This design was run with modified .lib files in place of the original ASAP7 PDK's. Gate delays, capacitances and power were changed (see the excerpt below), so these are not the results of the original ASAP7. The PDK's .lef, .gds and wire RC files are unchanged.

**src/rtl/uc_pkg.sv**
```systemverilog
// uc_pkg: shared opcode encodings, ALU-field slice positions and FSM state type
// for the uc_stack control unit.
package uc_pkg;

  // Opcode encodings
  localparam logic [5:0] OP_NOP       = 6'b000000;
  localparam logic [5:0] OP_JUMP      = 6'b000001;
  localparam logic [5:0] OP_JZ        = 6'b000010;
  localparam logic [5:0] OP_JNZ       = 6'b000011;
  // LIMM is a pattern: 0001xx
  localparam logic [5:0] OP_LIMM_MASK = 6'b111100;
  localparam logic [5:0] OP_LIMM_VAL  = 6'b000100;
  localparam logic [5:0] OP_CALL      = 6'b001000;
  localparam logic [5:0] OP_RET       = 6'b001001;
  localparam logic [5:0] OP_HALT      = 6'b001111;

  // Any opcode with this bit set is an ALU instruction
  localparam int OP_ALU_BIT = 5;

  // ALU operation field inside the opcode
  localparam int ALU_MSB = 4;
  localparam int ALU_LSB = 2;

  typedef enum logic {
    ST_RUN  = 1'b0,
    ST_HALT = 1'b1
  } uc_state_e;

endpackage

```
**src/rtl/uc_ret_stack.sv**
```systemverilog
// uc_ret_stack: DEPTH x PCW LIFO holding return addresses.
// A push while full and a pop while empty are ignored here; the caller
// decides whether such attempts are errors. top reads 0 when empty.
module uc_ret_stack #(
  parameter int PCW   = 10,
  parameter int DEPTH = 8
) (
  input  logic           clk,
  input  logic           reset,
  input  logic           push,
  input  logic           pop,
  input  logic [PCW-1:0] din,
  output logic           full,
  output logic           empty,
  output logic [PCW-1:0] top
);

  // sp spans 0..DEPTH, so it needs one more code than the entry index
  localparam int SPW = $clog2(DEPTH + 1);
  localparam int IW  = $clog2(DEPTH);

  logic [PCW-1:0] r_mem [DEPTH];
  logic [SPW-1:0] r_sp;
  logic [IW-1:0]  w_wr_idx;
  logic [IW-1:0]  w_top_idx;
  logic           w_do_push;
  logic           w_do_pop;

  assign w_wr_idx  = r_sp[IW-1:0];
  assign w_top_idx = w_wr_idx - IW'(1);

  assign full  = (r_sp == SPW'(DEPTH));
  assign empty = (r_sp == '0);
  assign top   = empty ? '0 : r_mem[w_top_idx];

  assign w_do_push = push & ~full & ~reset;
  assign w_do_pop  = pop & ~empty & ~reset;

  // Stack pointer: cleared by reset, moves by one per push or pop
  always_ff @(posedge clk) begin
    if (reset) begin
      r_sp <= '0;
    end else if (w_do_push) begin
      r_sp <= r_sp + SPW'(1);
    end else if (w_do_pop) begin
      r_sp <= r_sp - SPW'(1);
    end
  end

  // Entry storage: contents are don't-care after reset, so no reset term
  always_ff @(posedge clk) begin
    if (w_do_push) begin
      r_mem[w_wr_idx] <= din;
    end
  end

endmodule

```
**src/rtl/uc_stack.sv**
```systemverilog
// uc_stack: opcode decoder for the datapath with RUN/HALT FSM, pipeline
// enable and (optionally) a return-address stack for CALL/RET.
// Build option: define UC_RET_STACK_EN to include the return stack; without
// it CALL and RET decode as NOP, s_ret/ret_addr/stk_err are constant 0.
// The FSM state is visible to the outside world through `halted`.
module uc_stack
  import uc_pkg::*;
#(
  parameter int PCW   = 10,
  parameter int DEPTH = 8
) (
  input  logic           clk,
  input  logic           reset,
  input  logic           en,
  input  logic [5:0]     opcode,
  input  logic           z,
  input  logic [PCW-1:0] pc_plus1,
  output logic           pc_we,
  output logic           s_inc,
  output logic           s_ret,
  output logic           s_inm,
  output logic           we3,
  output logic           wez,
  output logic [2:0]     op_alu,
  output logic [PCW-1:0] ret_addr,
  output logic           halted,
  output logic           stk_err
);

  uc_state_e r_state;
  uc_state_e w_state_nxt;
  logic      r_stk_err;
  logic      w_stk_err_nxt;

`ifdef UC_RET_STACK_EN
  logic           w_push;
  logic           w_pop;
  logic           w_full;
  logic           w_empty;
  logic [PCW-1:0] w_top;

  uc_ret_stack #(
    .PCW   (PCW),
    .DEPTH (DEPTH)
  ) u_ret_stack (
    .clk   (clk),
    .reset (reset),
    .push  (w_push),
    .pop   (w_pop),
    .din   (pc_plus1),
    .full  (w_full),
    .empty (w_empty),
    .top   (w_top)
  );

  assign ret_addr = reset ? '0 : w_top;
`else
  // Without the stack the return address input and depth have no consumer
  logic w_unused;
  assign w_unused = ^{pc_plus1, 32'(DEPTH)};
  assign ret_addr = '0;
`endif

  assign op_alu  = opcode[ALU_MSB:ALU_LSB];
  assign halted  = (r_state == ST_HALT) & ~reset;
  assign stk_err = r_stk_err & ~reset;

  // State and sticky error registers
  always_ff @(posedge clk) begin
    if (reset) begin
      r_state   <= ST_RUN;
      r_stk_err <= 1'b0;
    end else begin
      r_state   <= w_state_nxt;
      r_stk_err <= w_stk_err_nxt;
    end
  end

  // Decode: mux selects follow the opcode, write strobes and stack/FSM
  // activity are qualified by en; reset and HALT force a NOP
  always_comb begin
    pc_we         = 1'b0;
    s_inc         = 1'b1;
    s_ret         = 1'b0;
    s_inm         = 1'b0;
    we3           = 1'b0;
    wez           = 1'b0;
    w_state_nxt   = r_state;
    w_stk_err_nxt = r_stk_err;
`ifdef UC_RET_STACK_EN
    w_push        = 1'b0;
    w_pop         = 1'b0;
`endif
    if (!reset && r_state == ST_RUN) begin
      pc_we = en;
      if (opcode[OP_ALU_BIT]) begin
        we3 = en;
        wez = en;
      end else if ((opcode & OP_LIMM_MASK) == OP_LIMM_VAL) begin
        s_inm = 1'b1;
        we3   = en;
      end else begin
        case (opcode)
          OP_NOP:  ;
          OP_JUMP: s_inc = 1'b0;
          OP_JZ:   s_inc = ~z;
          OP_JNZ:  s_inc = z;
          OP_HALT: if (en) w_state_nxt = ST_HALT;
`ifdef UC_RET_STACK_EN
          OP_CALL: begin
            // The jump is taken even when the push has no room
            s_inc = 1'b0;
            if (en) begin
              if (w_full) w_stk_err_nxt = 1'b1;
              else        w_push        = 1'b1;
            end
          end
          OP_RET: begin
            // Returning from an empty stack falls through as a NOP
            if (!w_empty) begin
              s_ret = 1'b1;
              s_inc = 1'b0;
              w_pop = en;
            end else if (en) begin
              w_stk_err_nxt = 1'b1;
            end
          end
`else
          OP_CALL, OP_RET: ;
`endif
          default: ;
        endcase
      end
    end
  end

endmodule

```
**config.mk**
```make
export PLATFORM = asap7
export DESIGN_NAME = uc_stack
export DESIGN_NICKNAME = d
export VERILOG_FILES = /design/src/rtl/uc_pkg.sv /design/src/rtl/uc_ret_stack.sv /design/src/rtl/uc_stack.sv
export SDC_FILE = /design/constraint.sdc
export NUM_CORES = 1
export LEC_CHECK = 0
export BC_NLDM_LIB_FILES = /design/modified/asap7sc7p5t_AO_RVT_FF_nldm_211120.lib /design/modified/asap7sc7p5t_INVBUF_RVT_FF_nldm_220122.lib /design/modified/asap7sc7p5t_OA_RVT_FF_nldm_211120.lib /design/modified/asap7sc7p5t_SIMPLE_RVT_FF_nldm_211120.lib /design/modified/asap7sc7p5t_SEQ_RVT_FF_nldm_220123.lib
export BUFFER_PORTS_ARGS = -buffer_cell BUFx2_ASAP7_75t_R
export CAP_MARGIN = 20
export CORE_AREA = 1 1 5.1 5.3
export CORNER = BC
export DETAILED_ROUTE_END_ITERATION = 10
export DIE_AREA = 0 0 6.1 6.3
export SYNTH_ARGS = -nofsm -noshare
export SYNTH_HDL_FRONTEND = slang
export SYNTH_SLANG_ARGS = --single-unit
```
**constraint.sdc**
```tcl
# times in ps, capacitances in fF
create_clock -name clk -period 80 [get_ports clk]
set_input_delay 12 -clock clk [delete_from_list [all_inputs] [get_ports clk]]
set_output_delay 12 -clock clk [all_outputs]
set_load 5 [all_outputs]
```
**asap7_excerpts/config.mk**
```make
# From asap7/config.mk (excerpt)
# A value set with ?= is a default, which the design's own settings replace.
export DONT_USE_CELLS          = *x1p*_ASAP7* *xp*_ASAP7*
export DONT_USE_CELLS          += SDF* ICG*
export MIN_ROUTING_LAYER       ?= M2
export MIN_CLK_ROUTING_LAYER   ?= M4
export MAX_ROUTING_LAYER       ?= M7
```
**asap7_excerpts/tech.lef**
```lef
# From asap7/lef/asap7_tech_1x_201209.lef (excerpt)
LAYER M2
  TYPE ROUTING ;
  DIRECTION HORIZONTAL ;
  WIDTH 0.018 ;
  PITCH 0.045 0.036 ;
END M2
LAYER M3
  TYPE ROUTING ;
  DIRECTION VERTICAL ;
  PITCH 0.036 ;
  WIDTH 0.018 ;
END M3
LAYER M4
  TYPE ROUTING ;
  DIRECTION HORIZONTAL ;
  PITCH 0.048 ;
  WIDTH 0.024 ;
END M4
LAYER M5
  TYPE ROUTING ;
  DIRECTION VERTICAL ;
  PITCH 0.048 ;
  WIDTH 0.024 ;
END M5
LAYER M6
  TYPE ROUTING ;
  DIRECTION HORIZONTAL ;
  PITCH 0.064 ;
  WIDTH 0.032 ;
END M6
LAYER M7
  TYPE ROUTING ;
  DIRECTION VERTICAL ;
  PITCH 0.064 ;
  WIDTH 0.032 ;
  TYPE ROUTING ;
  DIRECTION VERTICAL ;
END M7
# From asap7/lef/asap7sc7p5t_28_R_1x_220121a.lef (excerpt)
SITE asap7sc7p5t
  CLASS CORE ;
  SIZE 0.054 BY 0.270 ;
END asap7sc7p5t
```
**asap7_excerpts/setRC.tcl**
```tcl
# From asap7/setRC.tcl (excerpt)
# kohm/um and fF/um, for estimates until the routed wires are extracted.
set_layer_rc -layer M2 -resistance 4.62311E-02 -capacitance 1.84542E-01
set_layer_rc -layer M3 -resistance 3.63251E-02 -capacitance 1.53955E-01
set_layer_rc -layer M4 -resistance 2.03083E-02 -capacitance 1.89434E-01
set_layer_rc -layer M5 -resistance 1.93005E-02 -capacitance 1.71593E-01
set_layer_rc -layer M6 -resistance 1.18619E-02 -capacitance 1.76146E-01
set_layer_rc -layer M7 -resistance 1.25311E-02 -capacitance 1.47030E-01
set_wire_rc -signal -resistance 3.23151E-02 -capacitance 1.73323E-01
set_wire_rc -clock -resistance 5.13971E-02 -capacitance 1.44549E-01
```
**asap7_excerpts/modified/cells.lib**
```liberty
/* modified .lib: these are not the original PDK's values */
/* An excerpt, not the whole library; the values are the modified ones that the flow read. It holds,
   for a selection of cell families, the type with the most total area after synthesis (run 1). Some
   cells of the worst setup path after synthesis (run 1) are included. Delay tables are given for
   some arcs of that path, cut to the rows and columns near its slews and loads. The other tables
   are samples, cut to their first index points. All files have the units and conditions of the
   first. Other cells, attributes and tables are omitted. */
/* /design/modified/asap7sc7p5t_AO_RVT_FF_nldm_211120.lib (modified) */
library (asap7sc7p5t_AO_RVT_FF_nldm_211120) {
  delay_model : table_lookup;
  capacitive_load_unit (1,ff);
  leakage_power_unit : "1pW";
  time_unit : "1ps";
  voltage_unit : "1V";
  nom_voltage : 0.77;
  lu_table_template (delay_template_7x7_x1) {
    variable_1 : input_net_transition;
    variable_2 : total_output_net_capacitance;
  }
  cell (AO21x2_ASAP7_75t_R) {
    area : 0.10206;
    leakage_power () {
      value : 150.943;
    }
    pin (Y) {
      direction : output;
      function : "(A1 * A2) + (B)";
      max_capacitance : 92.16;
      timing () {
        related_pin : "A1";
        timing_sense : positive_unate;
        timing_type : combinational;
        cell_rise (delay_template_7x7_x1) {
          index_1 ("5, 10");
          index_2 ("1.44, 2.88, 5.76");
          values ( \
            "13.0333, 15.2354, 19.0292", \
            "13.8394, 16.041, 19.8299" \
          );
        }
      }
    }
    pin (A1) {
      direction : input;
      capacitance : 0.520493;
    }
    pin (A2) {
      direction : input;
      capacitance : 0.533869;
    }
    pin (B) {
      direction : input;
      capacitance : 0.534081;
    }
  }
}
/* /design/modified/asap7sc7p5t_INVBUF_RVT_FF_nldm_220122.lib (modified) */
library (asap7sc7p5t_INVBUF_RVT_FF_nldm_211120) {
  lu_table_template (delay_template_7x7_x1) {
    variable_1 : input_net_transition;
    variable_2 : total_output_net_capacitance;
  }
  power_lut_template (power_template_7x7_x1) {
    variable_1 : input_transition_time;
    variable_2 : total_output_net_capacitance;
  }
  cell (BUFx2_ASAP7_75t_R) {
    area : 0.0729;
    leakage_power () {
      value : 144.384;
    }
    pin (Y) {
      direction : output;
      function : "A";
      max_capacitance : 92.16;
      timing () {
        related_pin : "A";
        timing_sense : positive_unate;
        timing_type : combinational;
        cell_rise (delay_template_7x7_x1) {
          index_1 ("5, 10, 20");
          index_2 ("1.44, 2.88, 5.76");
          values ( \
            "9.23976, 10.905, 13.8578", \
            "10.35, 12.011, 14.9656", \
            "12.3175, 13.9681, 16.9152" \
          );
        }
      }
      internal_power () {
        related_pin : "A";
        rise_power (power_template_7x7_x1) {
          index_1 ("5, 10");
          index_2 ("1.44, 2.88, 5.76");
          values ( \
            "0.369503, 0.386366, 0.404263", \
            "0.358443, 0.373126, 0.390164" \
          );
        }
      }
    }
    pin (A) {
      direction : input;
      capacitance : 0.525108;
    }
  }
  cell (INVx1_ASAP7_75t_R) {
    area : 0.04374;
    leakage_power () {
      value : 30.0069;
    }
    pin (Y) {
      direction : output;
      function : "!A";
      max_capacitance : 46.08;
      timing () {
        related_pin : "A";
        timing_sense : negative_unate;
        timing_type : combinational;
        cell_fall (delay_template_7x7_x1) {
          index_1 ("10, 20");
          index_2 ("0.72, 1.44");
          values ( \
            "3.90088, 5.23823", \
            "4.91132, 6.70573" \
          );
        }
      }
    }
    pin (A) {
      direction : input;
      capacitance : 0.574321;
    }
  }
}
/* /design/modified/asap7sc7p5t_SIMPLE_RVT_FF_nldm_211120.lib (modified) */
library (asap7sc7p5t_SIMPLE_RVT_FF_nldm_250407) {
  lu_table_template (delay_template_7x7) {
    variable_1 : input_net_transition;
    variable_2 : total_output_net_capacitance;
  }
  power_lut_template (power_template_7x7) {
    variable_1 : input_transition_time;
    variable_2 : total_output_net_capacitance;
  }
  cell (AND5x1_ASAP7_75t_R) {
    area : 0.11664;
    cell_leakage_power : 51.2068;
    leakage_power () {
      value : 51.2068;
    }
    pin (Y) {
      direction : output;
      function : "(A * B * C * D * E)";
      max_capacitance : 368.64;
      timing () {
        related_pin : "A";
        timing_sense : positive_unate;
        timing_type : combinational;
        cell_rise (delay_template_7x7) {
          index_1 ("5, 10");
          index_2 ("5.76, 11.52");
          values ( \
            "27.4693, 38.7818", \
            "28.287, 39.5914" \
          );
        }
      }
      internal_power () {
        related_pin : "E";
        rise_power (power_template_7x7) {
          index_1 ("5, 10, 20");
          index_2 ("5.76, 11.52");
          values ( \
            "0.451852, 0.453952", \
            "0.444647, 0.445414", \
            "0.43635, 0.439282" \
          );
        }
      }
    }
    pin (A) {
      direction : input;
      capacitance : 0.509203;
    }
    pin (B) {
      direction : input;
      capacitance : 0.468935;
    }
    pin (C) {
      direction : input;
      capacitance : 0.467663;
    }
    pin (D) {
      direction : input;
      capacitance : 0.467374;
    }
    pin (E) {
      direction : input;
      capacitance : 0.504365;
    }
  }
  cell (NOR2x2_ASAP7_75t_R) {
    area : 0.1458;
    cell_leakage_power : 121.108;
    leakage_power () {
      value : 121.108;
    }
    pin (Y) {
      direction : output;
      function : "(!A * !B)";
      max_capacitance : 92.16;
      timing () {
        related_pin : "A";
        timing_sense : negative_unate;
        timing_type : combinational;
        cell_rise (delay_template_7x7) {
          index_1 ("5, 10, 20");
          index_2 ("1.44, 2.88");
          values ( \
            "7.71756, 9.89643", \
            "9.07559, 11.3303", \
            "10.8292, 13.5262" \
          );
        }
      }
    }
    pin (A) {
      direction : input;
      capacitance : 1.70773;
    }
    pin (B) {
      direction : input;
      capacitance : 1.80353;
    }
  }
  cell (OR3x1_ASAP7_75t_R) {
    area : 0.08748;
    pin (Y) {
      direction : output;
      function : "(A) + (B) + (C)";
      max_capacitance : 46.08;
      timing () {
        related_pin : "A";
        timing_sense : positive_unate;
        timing_type : combinational;
        cell_fall (delay_template_7x7) {
          index_1 ("5, 10");
          index_2 ("0.72, 1.44");
          values ( \
            "12.2394, 13.9832", \
            "13.0768, 14.8141" \
          );
        }
      }
    }
    pin (A) {
      direction : input;
      capacitance : 0.679843;
    }
    pin (B) {
      direction : input;
      capacitance : 0.637714;
    }
    pin (C) {
      direction : input;
      capacitance : 0.672119;
    }
  }
  cell (OR5x1_ASAP7_75t_R) {
    area : 0.11664;
    cell_leakage_power : 55.6617;
    leakage_power () {
      value : 55.6617;
    }
    pin (Y) {
      direction : output;
      function : "(A) + (B) + (C) + (D) + (E)";
      max_capacitance : 46.08;
      timing () {
        related_pin : "D";
        timing_sense : positive_unate;
        timing_type : combinational;
        cell_fall (delay_template_7x7) {
          index_1 ("5, 10");
          index_2 ("2.88, 5.76");
          values ( \
            "26.7561, 32.5321", \
            "27.3831, 33.1655" \
          );
        }
      }
    }
    pin (A) {
      direction : input;
      capacitance : 0.590034;
    }
    pin (B) {
      direction : input;
      capacitance : 0.543377;
    }
    pin (C) {
      direction : input;
      capacitance : 0.541293;
    }
    pin (D) {
      direction : input;
      capacitance : 0.541715;
    }
    pin (E) {
      direction : input;
      capacitance : 0.584115;
    }
  }
  cell (TIELOx1_ASAP7_75t_R) {
    area : 0.04374;
    cell_leakage_power : 1.8749;
    leakage_power () {
      value : 1.8749;
    }
    pin (L) {
      direction : output;
      function : "0";
    }
  }
  cell (XNOR2x1_ASAP7_75t_R) {
    area : 0.17496;
    cell_leakage_power : 237.42;
    leakage_power () {
      value : 237.42;
    }
    pin (Y) {
      direction : output;
      function : "(A * B) + (!A * !B)";
      max_capacitance : 46.08;
      timing () {
        related_pin : "A";
        timing_sense : non_unate;
        timing_type : combinational;
        cell_rise (delay_template_7x7) {
          index_1 ("5, 10");
          index_2 ("0.72, 1.44, 2.88");
          values ( \
            "4.96698, 6.29417, 8.84454", \
            "6.01764, 7.31982, 9.8681" \
          );
        }
      }
    }
    pin (A) {
      direction : input;
      capacitance : 1.54672;
    }
    pin (B) {
      direction : input;
      capacitance : 1.5633;
    }
  }
}
/* /design/modified/asap7sc7p5t_SEQ_RVT_FF_nldm_220123.lib (modified) */
library (asap7sc7p5t_SEQ_RVT_FF_nldm_220123) {
  lu_table_template (delay_template_7x7) {
    variable_1 : input_net_transition;
    variable_2 : total_output_net_capacitance;
  }
  power_lut_template (passive_power_template_7x1) {
    variable_1 : input_transition_time;
  }
  cell (DFFHQNx1_ASAP7_75t_R) {
    area : 0.2916;
    leakage_power () {
      value : 180.838;
    }
    pin (QN) {
      direction : output;
      function : "IQN";
      max_capacitance : 46.08;
      timing () {
        related_pin : "CLK";
        timing_sense : non_unate;
        timing_type : rising_edge;
        cell_rise (delay_template_7x7) {
          index_1 ("5, 10, 20");
          index_2 ("2.88, 5.76, 11.52");
          values ( \
            "25.0944, 30.4732, 39.8886", \
            "26.0026, 31.3935, 40.8166", \
            "27.5357, 32.9154, 42.33" \
          );
        }
      }
    }
    pin (CLK) {
      direction : input;
      capacitance : 0.50635;
      internal_power () {
        when : "(!D * !QN)";
        fall_power (passive_power_template_7x1) {
          index_1 ("5, 10, 20");
          values ( \
            "1.2336, 1.22364, 1.21478" \
          );
        }
      }
    }
    pin (D) {
      direction : input;
      capacitance : 0.602709;
    }
    ff (IQN,IQNN) {
      clocked_on : "CLK";
      next_state : "!D";
    }
  }
}
```
Results with the modified .lib:
# [After elaboration in Yosys (flattened, before gate mapping)]
# Index checks and enable logic that the tools add are counted.
[classes] reduce_logical=3 n_bitwise=6 mux=13 eq_ne=5
[op_table] operator="$eq 6x2->1 const B" count=2
[op_table] operator="$mux 1" count=12
[op_table] operator="$eq 6x1->1 const B" count=1
[op_table] operator="$eq 6x4->1 const B" count=1
[op_table] operator="$not 1->1" count=5
[op_table] operator="$reduce_and 5->1" count=1
[op_table] operator="$eq 4x1->1 const B" count=1
[op_table] operator="$pmux 1 s3" count=1
[op_table] operator="$and 1x1->1" count=1
[op_table] operator="$logic_and 1x1->1" count=1
[op_table] operator="$logic_not 1->1" count=1
[totals] out_inout_bits=21 wordCells=28 reg_bits=1 in_bits=20

# [Logic depth before layout (Yosys ltp)]
# Gate-level depths: netlist (run 1).
[logic_depth] word_depth=5 mapped_depth=3 ltp_nobuf=3

# [Least setup slack after synthesis (run 1)]
# No wires, ideal clock.
[synth_path] path_type="flip-flop to output port" start="register r_state" end="output port s_inc" slack_ps=-5.0 t_required_ps=68.0 arrival_ps=73.0 stages_incl_launch_ff=4 n_path_buf=0 path_cell_list="DFFHQNx1 > INVx1 > OR3x1 > OR5x1"
[synth_via] elab_chain_cells=3
[synth_lines] element="start: declaration" line_no="uc_stack.sv:30" rtl="uc_state_e r_state;"
[synth_lines] element="start signal: assignment" line_no="uc_stack.sv:74" rtl="r_state <= w_state_nxt;"
[synth_lines] element="$not 1->1" line_no="uc_stack.sv:94" rtl="if (!reset && r_state == ST_RUN) begin"
[synth_lines] element="$logic_and 1x1->1" line_no="uc_stack.sv:94"
[synth_lines] element="$mux 1" line_no="uc_stack.sv:94"
[synth_lines] element="end: declaration" line_no="uc_stack.sv:19" rtl="output logic s_inc,"
# Every way passes these cells.

# [Worst setup path in the final report (run 1)]
[layout_path] start="input port opcode[1]" end="output port s_inc"
[layout_via] elab_chain_cells=5 word_cells_on_any_way=7
[layout_lines] element="start: declaration" line_no="uc_stack.sv:15" rtl="input logic [5:0] opcode,"
[layout_lines] element="$eq 6x2->1 / $eq 6x1->1 (equally long branches)" line_no="uc_stack.sv:103" rtl="case (opcode)"
[layout_lines] element="$pmux 1 s3 *" line_no="uc_stack.sv:103"
[layout_lines] element="$mux 1 *" line_no="uc_stack.sv:99" rtl="end else if ((opcode & OP_LIMM_MASK) == OP_LIMM_VAL) begin"
[layout_lines] element="$mux 1 *" line_no="uc_stack.sv:96" rtl="if (opcode[OP_ALU_BIT]) begin"
[layout_lines] element="$mux 1 *" line_no="uc_stack.sv:94"
# Every way passes the cells marked *; elsewhere a longest branch is shown, timed or not.

# [Use of the excerpt's cells after synthesis (run 1)]
[synth_cell_usage] cell_type="BUFx2" count=15 total_area_um2=1.094
[synth_cell_usage] cell_type="DFFHQNx1" count=1 total_area_um2=0.292
[synth_cell_usage] cell_type="AND5x1" count=2 total_area_um2=0.233
[synth_cell_usage] cell_type="AO21x2" count=2 total_area_um2=0.204
[synth_cell_usage] cell_type="XNOR2x1" count=1 total_area_um2=0.175
[synth_cell_usage] cell_type="NOR2x2" count=1 total_area_um2=0.146
[synth_cell_usage] cell_type="INVx1" count=3 total_area_um2=0.131
[synth_cell_usage] cell_type="OR5x1" count=1 total_area_um2=0.117
[synth_cell_usage] cell_type="OR3x1" count=1 total_area_um2=0.087
[synth_cell_usage] cell_type="TIELOx1" count=1 total_area_um2=0.044
[synth_cell_usage] cell_type="other types (4)" count=5 total_area_um2=0.525
[synth_cell_usage] cell_type="all cells" count=33 total_area_um2=3.047

# [Slew, load and delay along the worst setup path after synthesis (run 1)]
# No wires, ideal clock.
[synth_launch] path_type="flip-flop to output port" launch_clock_arrival_ps=0.0
[synth_arcs] cell_type="DFFHQNx1" pins="CLK to QN" edge_in_out="rise to rise" input_transition_ps=0.0 fanout=6 load_cap_fF=3.62 arc_delay_ps=25.6 out_arrival_ps=25.6
[synth_arcs] cell_type="INVx1" pins="A to Y" edge_in_out="rise to fall" input_transition_ps=17.7 fanout=1 load_cap_fF=0.68 arc_delay_ps=4.6 out_arrival_ps=30.1
[synth_arcs] cell_type="OR3x1" pins="A to Y" edge_in_out="fall to fall" input_transition_ps=5.3 fanout=1 load_cap_fF=0.54 arc_delay_ps=11.9 out_arrival_ps=42.0
[synth_arcs] cell_type="OR5x1" pins="D to Y" edge_in_out="fall to fall" input_transition_ps=5.2 fanout=1 load_cap_fF=5.00 arc_delay_ps=31.0 out_arrival_ps=73.0
[synth_path_end] arrival_ps=73.0 t_required_ps=68.0 slack_ps=-5.0

Results with the modified .lib:
==> summary.txt, run 1 <==
Status
  – Outcome: complete, but fails checks
  – Failing checks: setup timing

Clocking
  – Clock transition at path regs: 0.1 ps
  – Clk Latency, worst-skew pair: 0.04 ps
  – Hold Buf Count CTS: 0
  – Total setup buffers inserted after CTS: 0

Yosys
  – Synthesized netlist cell count: 33
  – Post-synth cell types: 14
  – Cell with the most instances after synthesis: BUFx2
  – Synthesized area: 3.05 µm²
  – Share of the synthesized area in the top cell type: 35.9%
  – Post-Syn Area per Cell: 0.0923 µm²
  – Post-synth top area cell: BUFx2
  – Top FF cell, synth: DFFHQNx1
  – Most frequent cells after synthesis: BUFx2 (15), INVx1 (3), AND3x1 (2), AND5x1 (2), AO21x2 (2)
  – Async S/R FF share, synth: 0%
  – Share of the yosys chip area belonging to registers: 9.57%
  – Synth warn: 1
  – Main area contributors after synthesis: BUFx2 (36%), DFFHQNx1 (9.6%), AND5x1 (7.7%)
  – Synth Register Bits: 1

Route
  – DR vias: 318
  – DR vias/cell: 3.79
  – Antenna viol nets, final: 0
  – Post-Route WL: 83 µm
  – WL/cell: 0.988 µm
  – First DRT Iteration DRCs: 16
  – Drt drc: 0
  – 1st-pass router iterations: 3

Placement
  – Final Wtd Congestion: 0.477
  – DP HPWL: 78.1 µm
  – I/O Buffers: 18

Timing
  – Max_slew headroom: 95.0%
  – RSZ-0062 raised after global routing: true
  – Setup TNS: -7.42 ps
  – Fin. max-slew vios: 0
  – Final Worst Setup Slack: -4.80 ps
  – Crit path time final: 84.8 ps
  – Endpoints failing setup: 2
  – Worst-margin pin slew: 16.0 ps
  – Hold Fails Final Rpt: 0
  – Final period utilization: 106%
  – Clock skew: 0 ps
  – Fmax achieved: 11800 MHz

Worst setup path
  – Critical path, cell by cell: BUFx2 -> AND2x4 -> XNOR2x1 -> OR5x1 -> BUFx3
  – CP Class: in -> out
  – Req. time, crit path: 68 ps
  – CP Max Fanout: 2
  – Critical-path top delay cell: OR5x1
  – Critical Path End Type: primary output
  – Max stage delay on crit path: 22 ps
  – Critical path arrival: 73 ps
  – Reg2Reg Capture Point: r_state
  – Critical path launch point type: input pin
  – Reg2reg path depth: 3
  – Worst R2R Setup Slack: 8 ps
  – Reg2reg start: r_state

Power
  – Power Dens Cells: 23800 nW/µm²
  – Leak pwr: 0.00451 µW
  – Sw frac: 37.7%
  – Clock Power Share: 0%
  – Sequential share of power: 25.3%
  – Total power draw: 133 µW
  – P_int: 82.7 µW
  – Switch Pwr: 50.1 µW
  – Gate power share: 74.7%
  – VDD IR-drop max: 4.06 mV

Global route
  – GRT Util Overall: 2.35%
  – First-pass GRT wire length: 120 µm
  – Vias in the first global route: 299
  – Grt ovf: 0
  – Pin count of the biggest net entering global routing: 7

Hold path
  – Worst Hold Class: in -> reg
  – Min-delay src: opcode[1]
  – Worst Hold Path EP: r_state
  – Hold path cells: 3

Die
  – Io pins: 41
  – Die Height: 6.30 µm
  – Die width: 6.10 µm
  – Initial Utilization: 18.6%
  – Core area: 16.4 µm²
  – Row cnt: 15
  – Die Area: 38.4 µm²

Layout
  – Synthesis-to-layout area growth: 82.8%
  – Footprint of the multi-input gates: 1.66 µm²
  – Fill cell count: 96
  – N_diodes: 0
  – Reg area: 0.306 µm²
  – Biggest regs: r_state (1)
  – Layout cell share with drive strength beyond 1: 61.1%
  – Max reg flops: 1
  – Nets@finish: 76
  – Top reg by flops: r_state

Run
  – Max_cap viols: 0
worst max-delay path, delay by kind of cell:
family                    cells  cell delay [ps]
and+or+nand+nor               2               31
buffers and inverters         2               21
xor gates and xnor gates      1                9
repair_timing:
action,4_1_cts,5_1_grt
setup endpoints to repair,3,2
pin swaps,4,3
gates resized for setup,7,3
layout make-up:
class | instances | area share, %
inverters | 3 | 2.62
multi-input cells | 13 | 29.8
flip-flops and latches | 1 | 5.50
well taps | 30 | 15.7
tie cells | 12 | 9.42
repair buffers | 25 | 36.9
kinds of logic after synthesis:
logic type	count (synthesis)	share of synthesized area, %
and+or+nand+nor	10	36.4
other	1	1.44
DFF	1	9.57
xor gates and xnor gates	1	5.74
AOI/OAI and AO/OA	2	6.70
buffers and inverters	18	40.2
routing by layer:
| layer | up-vias | global-route usage (%) | wire [µm] |
|---|---|---|---|
| M4 | 12 | 2.52 | 19 |
| M3 | 37 | 3.58 | 27 |
| M6 | 0 | 0 | 0 |
| M2 | 145 | 4.80 | 29 |
| M1 | 124 | - | - |
| M7 | - | 0 | 0 |
| M5 | 0 | 0.979 | 7 |
through the flow:
stage               setup WS [ps]  hold WS, ps  instance area, µm²  util (%)  instances
floorplan                  -0.963         24.9                3.53         -         44
global placement            -12.3         35.2                5.23      31.9         84
detailed placement          -11.7         35.3                5.23      31.9         84
CTS                         -4.99         34.9                5.37      32.7         84
global route                -6.41         36.0                5.57      34.0         84
finish                      -4.80         35.6                5.57      34.0         84
worst max-delay path by stage:
stage                          from  cells after the start    end  slack (ps)
after floorplan             r_state                      3  s_inc          -1
after global placement    opcode[4]                      5    we3         -12
after detailed placement  opcode[4]                      5    we3         -12
after CTS                   r_state                      4  s_inc          -5
after global routing        r_state                      4  s_inc          -6
final                     opcode[1]                      5  s_inc          -5
placed cells by master, fill, tap and decap left out, drive strengths merged:
cell / count
AND4: 1
OR5: 1
XNOR2: 1
AND3: 2
DFFHQN: 1
AO21: 2
NOR2: 2
OR3: 1
AND2: 1
AND5: 2
TIELO: 12
BUF: 25
INV: 3
power groups by stage:
stage / registers [µW] / clock network, µW / logic [µW]
floorplan: 33.5 / 0 / 74.2
global placement: 33.5 / 0 / 92.9
detailed placement: 33.5 / 0 / 93.0
CTS: 33.5 / 0 / 97.3
global route: 33.6 / 0 / 102
finish: 33.6 / 0 / 99.2
Power figures use the tool's default switching activity.
==> run 2, diff against run 1 <==
--- a/config.mk
+++ b/config.mk
@@ -7,11 +7,12 @@
 export LEC_CHECK = 0
 export BC_NLDM_LIB_FILES = /design/modified/asap7sc7p5t_AO_RVT_FF_nldm_211120.lib /design/modified/asap7sc7p5t_INVBUF_RVT_FF_nldm_220122.lib /design/modified/asap7sc7p5t_OA_RVT_FF_nldm_211120.lib /design/modified/asap7sc7p5t_SIMPLE_RVT_FF_nldm_211120.lib /design/modified/asap7sc7p5t_SEQ_RVT_FF_nldm_220123.lib
 export BUFFER_PORTS_ARGS = -buffer_cell BUFx2_ASAP7_75t_R
-export CAP_MARGIN = 20
+export CAP_MARGIN = 15
 export CORE_AREA = 1 1 5.1 5.3
 export CORNER = BC
 export DETAILED_ROUTE_END_ITERATION = 10
 export DIE_AREA = 0 0 6.1 6.3
+export RECOVER_POWER = 100
 export SYNTH_ARGS = -nofsm -noshare
 export SYNTH_HDL_FRONTEND = slang
 export SYNTH_SLANG_ARGS = --single-unit
Results with the modified .lib:
==> run 2 against run 1 <==
Net effect: the flow still finishes with violations (setup timing); global-route usage unchanged; clock skew unchanged; worst hold slack unchanged; sequential power about the same; sequential cell count unchanged; design area down 0.52%; total power down 1.0%; via count down 0.31%; setup slack about the same; largest cell class unchanged.
==> summary.txt, run 2 (synthesis results as in run 1) <==
Layout
  – Most frequent cells in the layout: BUFx2 (15), TIELOx1 (12), BUFx3 (9)
  – Layout cell share with drive strength beyond 1: 61.1% (unchanged)
  – Post-layout instance area: 5.54 µm² (-0.52%)
  – Top reg by flops: r_state
  – Synthesis-to-layout area growth: 81.8%
  – Nets@finish: 76 (unchanged)
  – Fill cell count: 98 (+2.1%)
  – Finished Layout Cells: 84 (unchanged)
  – Max reg flops: 1 (unchanged)
  – Biggest regs: r_state (1)
  – N_diodes: 0 (unchanged)
  – Leading cell type in the layout, fill and taps excluded: BUFx2
  – Fin util: 33.8% (-0.18 points)

Die
  – Row cnt: 15 (unchanged)
  – Core area: 16.4 µm² (unchanged)
  – Io pins: 41 (unchanged)
  – Die Area: 38.4 µm² (unchanged)
  – Die width: 6.10 µm (unchanged)
  – Initial Utilization: 18.6% (unchanged)
  – Die Height: 6.30 µm (unchanged)

Worst setup path
  – Reg2Reg Capture Point: r_state
  – Reg2reg path depth: 3 (unchanged)
  – CP Max Fanout: 2 (unchanged)
  – Critical path arrival: 73 ps (about the same)
  – Reg2reg start: r_state
  – Worst setup path end: s_inc
  – CP Class: in -> out
  – Req. time, crit path: 68 ps (about the same)
  – Critical path launch point type: input pin
  – Worst R2R Setup Slack: 8 ps (about the same)
  – Critical Path End Type: primary output
  – Critical Path Source: opcode[1]

Clocking
  – Hold Buf Count CTS: 0 (unchanged)
  – Clock transition at path regs: 0.1 ps (about the same)
  – Clk Latency, worst-skew pair: 0.04 ps (about the same)

Timing
  – Worst-margin pin slew: 16.0 ps (-0.00308 ps)
  – Crit path time final: 84.8 ps (+0.00156 ps)
  – Clock skew: 0 ps (unchanged)
  – Final Worst Setup Slack: -4.80 ps (-0.00156 ps)
  – Hold Fails Final Rpt: 0 (unchanged)
  – Endpoints failing setup: 2 (unchanged)
  – Fin. max-slew vios: 0 (unchanged)
  – Final period utilization: 106% (about the same)
  – Fmax achieved: 11800 MHz (about the same)
  – RSZ-0062 raised after global routing: true
  – Max_slew headroom: 95.0% (about the same)
  – Fin Hold WS: 35.6 ps (unchanged)

Placement
  – DP HPWL: 78.1 µm (unchanged)
  – I/O Buffers: 18 (unchanged)
  – Dpl ws: -11.7 ps (unchanged)
  – Cell Area, Placed: 5.23 µm² (unchanged)
  – Final Wtd Congestion: 0.477 (unchanged)
  – Dpl cells: 84 (unchanged)

Status
  – Failing checks: setup timing
  – Outcome: complete, but fails checks

Route
  – Post-Route WL: 83 µm (unchanged)
  – WL/cell: 0.988 µm (unchanged)
  – Antenna viol nets, final: 0 (unchanged)
  – DR vias/cell: 3.77 (-0.31%)
  – 1st-pass router iterations: 3 (unchanged)
  – First DRT Iteration DRCs: 16 (unchanged)
  – DR vias: 317 (-0.31%)
  – Drt drc: 0 (unchanged)

Hold path
  – Worst Hold Class: in -> reg

Global route
  – Vias in the first global route: 299 (unchanged)
  – Grt ovf: 0 (unchanged)
  – GRT Util Overall: 2.35% (unchanged)
  – Pin count of the biggest net entering global routing: 7 (unchanged)
  – First-pass GRT wire length: 120 µm (unchanged)

Power
  – Power Dens Cells: 23700 nW/µm² (-0.50%)
  – VDD IR-drop max: 4.06 mV (about the same)
  – Leak pwr: 0.00444 µW (-1.6%)

Run
  – Max_cap viols: 0 (unchanged)
==> run 2: what timing repair did <==
action / 4_1_cts / 5_1_grt
endpoints found under the setup margin: 3 / 2
setup buffers: 0 / 0
hold endpoints to repair: 0 / 0
cloned: 0 / 0
resized for setup: 7 / 3
pin swaps: 4 / 3
==> run 2: area by class of cell <==
class                      instances  area [µm²]  share of cell area [%]
sequential                         1       0.306                    5.53
tap                               30       0.875                    15.8
tie                               12       0.525                    9.47
timing repair buffer              25        2.03                    36.6
inverter                           3       0.146                    2.63
multi-input combinational         13        1.66                    30.0
==> run 2: per-stage QoR <==
| stage | total power (µW) | TNS [ps] |
|---|---|---|
| finish | 131 | -8.66 |
| global route | 134 | -11.7 |
| CTS | 131 | -9.27 |
| detailed placement | 126 | -20.7 |
| global placement | 126 | -21.5 |
| floorplan | 108 | -1.43 |
==> run 2: critical path, stage by stage <==
cell	delay [ps]
BUFx2	9
AND2x4	9
XNOR2x1	9
OR5x1	22
BUFx3	12
==> run 2: worst min path at each step <==
stage | cells after the start | end | slack (ps) | from
finish | 3 | r_state | 36 | opcode[1]
detailed placement | 3 | r_state | 35 | opcode[1]
floorplan | 2 | r_state | 25 | opcode[0]
CTS | 3 | r_state | 35 | opcode[1]
global route | 3 | r_state | 36 | opcode[1]
global placement | 3 | r_state | 35 | opcode[1]
==> run 2: report_power, final <==
part | total (µW) | leakage [µW] | switching, µW | internal, µW
registers | 33.6 | 0.000253 | 0.233 | 33.4
clock network | 0 | 0 | 0 | 0
logic | 97.8 | 0.00419 | 49.8 | 48.0
==> run 2: layer usage <==
metal	GRT usage, %	vias up	routed length, µm
M4	2.52	12	19
M1	-	124	-
M6	0	0	0
M7	0	-	0
M5	0.979	0	7
M3	3.58	37	27
M2	4.80	144	29
==> run 3, diff against run 2 <==
--- a/config.mk
+++ b/config.mk
@@ -10,6 +10,7 @@
 export CAP_MARGIN = 15
 export CORE_AREA = 1 1 5.1 5.3
 export CORNER = BC
+export CTS_CLUSTER_DIAMETER = 10
 export DETAILED_ROUTE_END_ITERATION = 10
 export DIE_AREA = 0 0 6.1 6.3
 export RECOVER_POWER = 100
==> constraint.sdc (replaced) <==
# times in ps, capacitances in fF
create_clock -name clk -period 90 [get_ports clk]
set_input_delay 13.5 -clock clk [delete_from_list [all_inputs] [get_ports clk]]
set_output_delay 13.5 -clock clk [all_outputs]
set_load 5 [all_outputs]
Results with the modified .lib:
==> run 3 against run 2 <==
Net effect: the run now ends clean; register-to-register slack better by 6 ps; core utilization down 2.5 points; total power fell by 17%; sequential power is 12% lower; combinational power down 18%; global-route usage is 0.077 points higher.
==> summary.txt, run 3 (synthesis results as in run 1) <==
Status
  – Outcome: completed

Worst setup path
  – Reg2reg start: r_state
  – Req. time, crit path: 77 ps (+8 ps)
  – Max stage delay on crit path: 22 ps (about the same)
  – Critical-path top delay cell: OR5x1
  – Critical Path Source: opcode[1]
  – Critical Path End Type: primary output
  – CP Max Fanout: 2 (unchanged)
  – Critical path arrival: 74 ps (+2 ps)
  – Critical path launch point type: input pin
  – CP Class: in -> out
  – Critical path, cell by cell: BUFx2 -> AND2x4 -> XNOR2x1 -> OR5x1 -> BUFx3

Timing
  – RSZ-0062 raised after global routing: false
  – Hold Fails Final Rpt: 0 (unchanged)
  – Crit path time final: 88.0 ps
  – Final Worst Setup Slack: 2.03 ps (+6.83 ps)
  – Setup TNS: 0 ps (+8.66 ps)
  – Max_slew headroom: 95.6% (+0.59 points)
  – Worst-margin pin slew: 14.1 ps (-1.89 ps)
  – Endpoints failing setup: 0 (-2)
  – Fin. max-slew vios: 0 (unchanged)
  – Fmax achieved: 11400 MHz
  – Clock skew: 0 ps (unchanged)
  – Final period utilization: 97.7%

Layout
  – Most frequent cells in the layout: BUFx2 (17), TIELOx1 (12), BUFx3 (5), INVx1 (3)
  – Fill cell count: 102 (+4.1%)
  – Top reg by flops: r_state
  – Max reg flops: 1 (unchanged)
  – Reg area: 0.292 µm² (-4.8%)
  – Fin util: 31.3% (-2.5 points)
  – Nets@finish: 74 (-2.6%)
  – Biggest regs: r_state (1)
  – Layout cell share with drive strength beyond 1: 53.8% (-7.3 points)
  – Footprint of the multi-input gates: 1.49 µm² (-11%)
  – N_diodes: 0 (unchanged)
  – Post-layout instance area: 5.13 µm² (-7.4%)
  – Synthesis-to-layout area growth: 68.4%
  – Leading cell type in the layout, fill and taps excluded: BUFx2

Route
  – Drt drc: 0 (unchanged)
  – M2 WL: 25 µm (-14%)
  – DR vias/cell: 3.70 (-2.1%)
  – WL M3: 25 µm (-7.4%)
  – DR vias: 303 (-4.4%)
  – WL/cell: 0.976 µm (-1.3%)
  – Antenna viol nets, final: 0 (unchanged)
  – DR WL M4: 19 µm (unchanged)
  – Post-Route WL: 80 µm (-3.6%)
  – First DRT Iteration DRCs: 3 (-13)
  – 1st-pass router iterations: 2 (-1)

Global route
  – First-pass GRT wire length: 128 µm (+6.7%)
  – GR Util M4: 2.41% (-0.11 points)
  – Vias in the first global route: 337 (+13%)
  – Gr busiest metal: M2
  – Grt ovf: 0 (unchanged)
  – M3 Resource Use GR: 3.66% (+0.081 points)
  – Pin count of the biggest net entering global routing: 5 (-2)
  – M2 usage: 4.81% (+0.0049 points)
  – GRT Util Overall: 2.42% (+0.077 points)

Clocking
  – Clk Latency, worst-skew pair: 0.03 ps (about the same)
  – Clock transition at path regs: 0.1 ps (about the same)
  – Total setup buffers inserted after CTS: 0 (unchanged)
  – Hold Buf Count CTS: 0 (unchanged)

Die
  – Die Height: 6.30 µm (unchanged)
  – Io pins: 41 (unchanged)
  – Row cnt: 15 (unchanged)
  – Die width: 6.10 µm (unchanged)
  – Initial Utilization: 18.6% (unchanged)
  – Core area: 16.4 µm² (unchanged)
  – Die Area: 38.4 µm² (unchanged)

Placement
  – Final Wtd Congestion: 0.462 (-3.1%)
  – Dpl ws: -5.14 ps (+6.58 ps)
  – Cell Area, Placed: 5.06 µm² (-3.3%)
  – I/O Buffers: 18 (unchanged)
  – DP HPWL: 75.9 µm (-2.8%)

Hold path
  – Worst Hold Class: in -> reg
  – Min-delay src: opcode[1]

Power
  – Total power draw: 110 µW (-17%)
  – Leak pwr: 0.00408 µW (-8.2%)
  – Power Dens Cells: 21400 nW/µm² (-9.9%)
  – VDD IR-drop max: 2.98 mV (-27%)

Run
  – Max_cap viols: 0 (unchanged)
[run 3: cell count changes in the layout (fill, tap and decap cells not counted)]
cell	before	now
AND5x1	1	2
INVx2	1	0
AND5x2	1	0
DFFHQNx1	0	1
BUFx3	9	5
DFFHQNx2	1	0
BUFx2	15	17
INVx1	2	3
[run 3: report_power, final]
| part | internal, µW | total [µW] | switching [µW] |
|---|---|---|---|
| clock | 0 | 0 | 0 |
| combinational | 37.1 | 80.0 | 42.9 |
| sequential | 29.6 | 29.7 | 0.114 |
| total | 66.7 | 110 | 43.0 |
[run 3: final cells by class]
cell class | count | share of cell area, %
well taps | 30 | 17.0
inverters | 3 | 2.56
multi-input cells | 13 | 29.0
repair buffers | 23 | 35.5
flip-flops and latches | 1 | 5.68
tie cells | 12 | 10.2
[run 3: worst paths after layout]
kind,cells past startpoint,to,slack (ps)
setup / recovery,5,s_inc,2
hold / removal,3,r_state,37
setup reg to reg,3,r_state,14
hold reg to reg,3,r_state,48
[run 3: repair_timing]
item,CTS,global route
endpoints found under the setup margin,1,2
hold endpoints to repair,0,0
resized for setup,4,1
pin swaps,3,1
[run 3: through the flow]
step | std cells | hold slack (ps)
after floorplan | 44 | 26.4
after global placement | 82 | 36.6
after detailed placement | 82 | 36.7
after CTS | 82 | 36.8
after global routing | 82 | 37.3
final | 82 | 36.6
[run 3: metal layers]
layer  share of wire (%)  up-vias
M1                     -      120
M2                    31      134
M3                    31       35
M4                    24       14
M5                    11        0
M6                     0        0
M7                     0        -
[run 3: critical path: cells and delay by family]
| family | cells | cell delay [ps] |
|---|---|---|
| xor+xnor | 1 | 9 |
| buf+inv | 2 | 21 |
| simple gates | 2 | 31 |
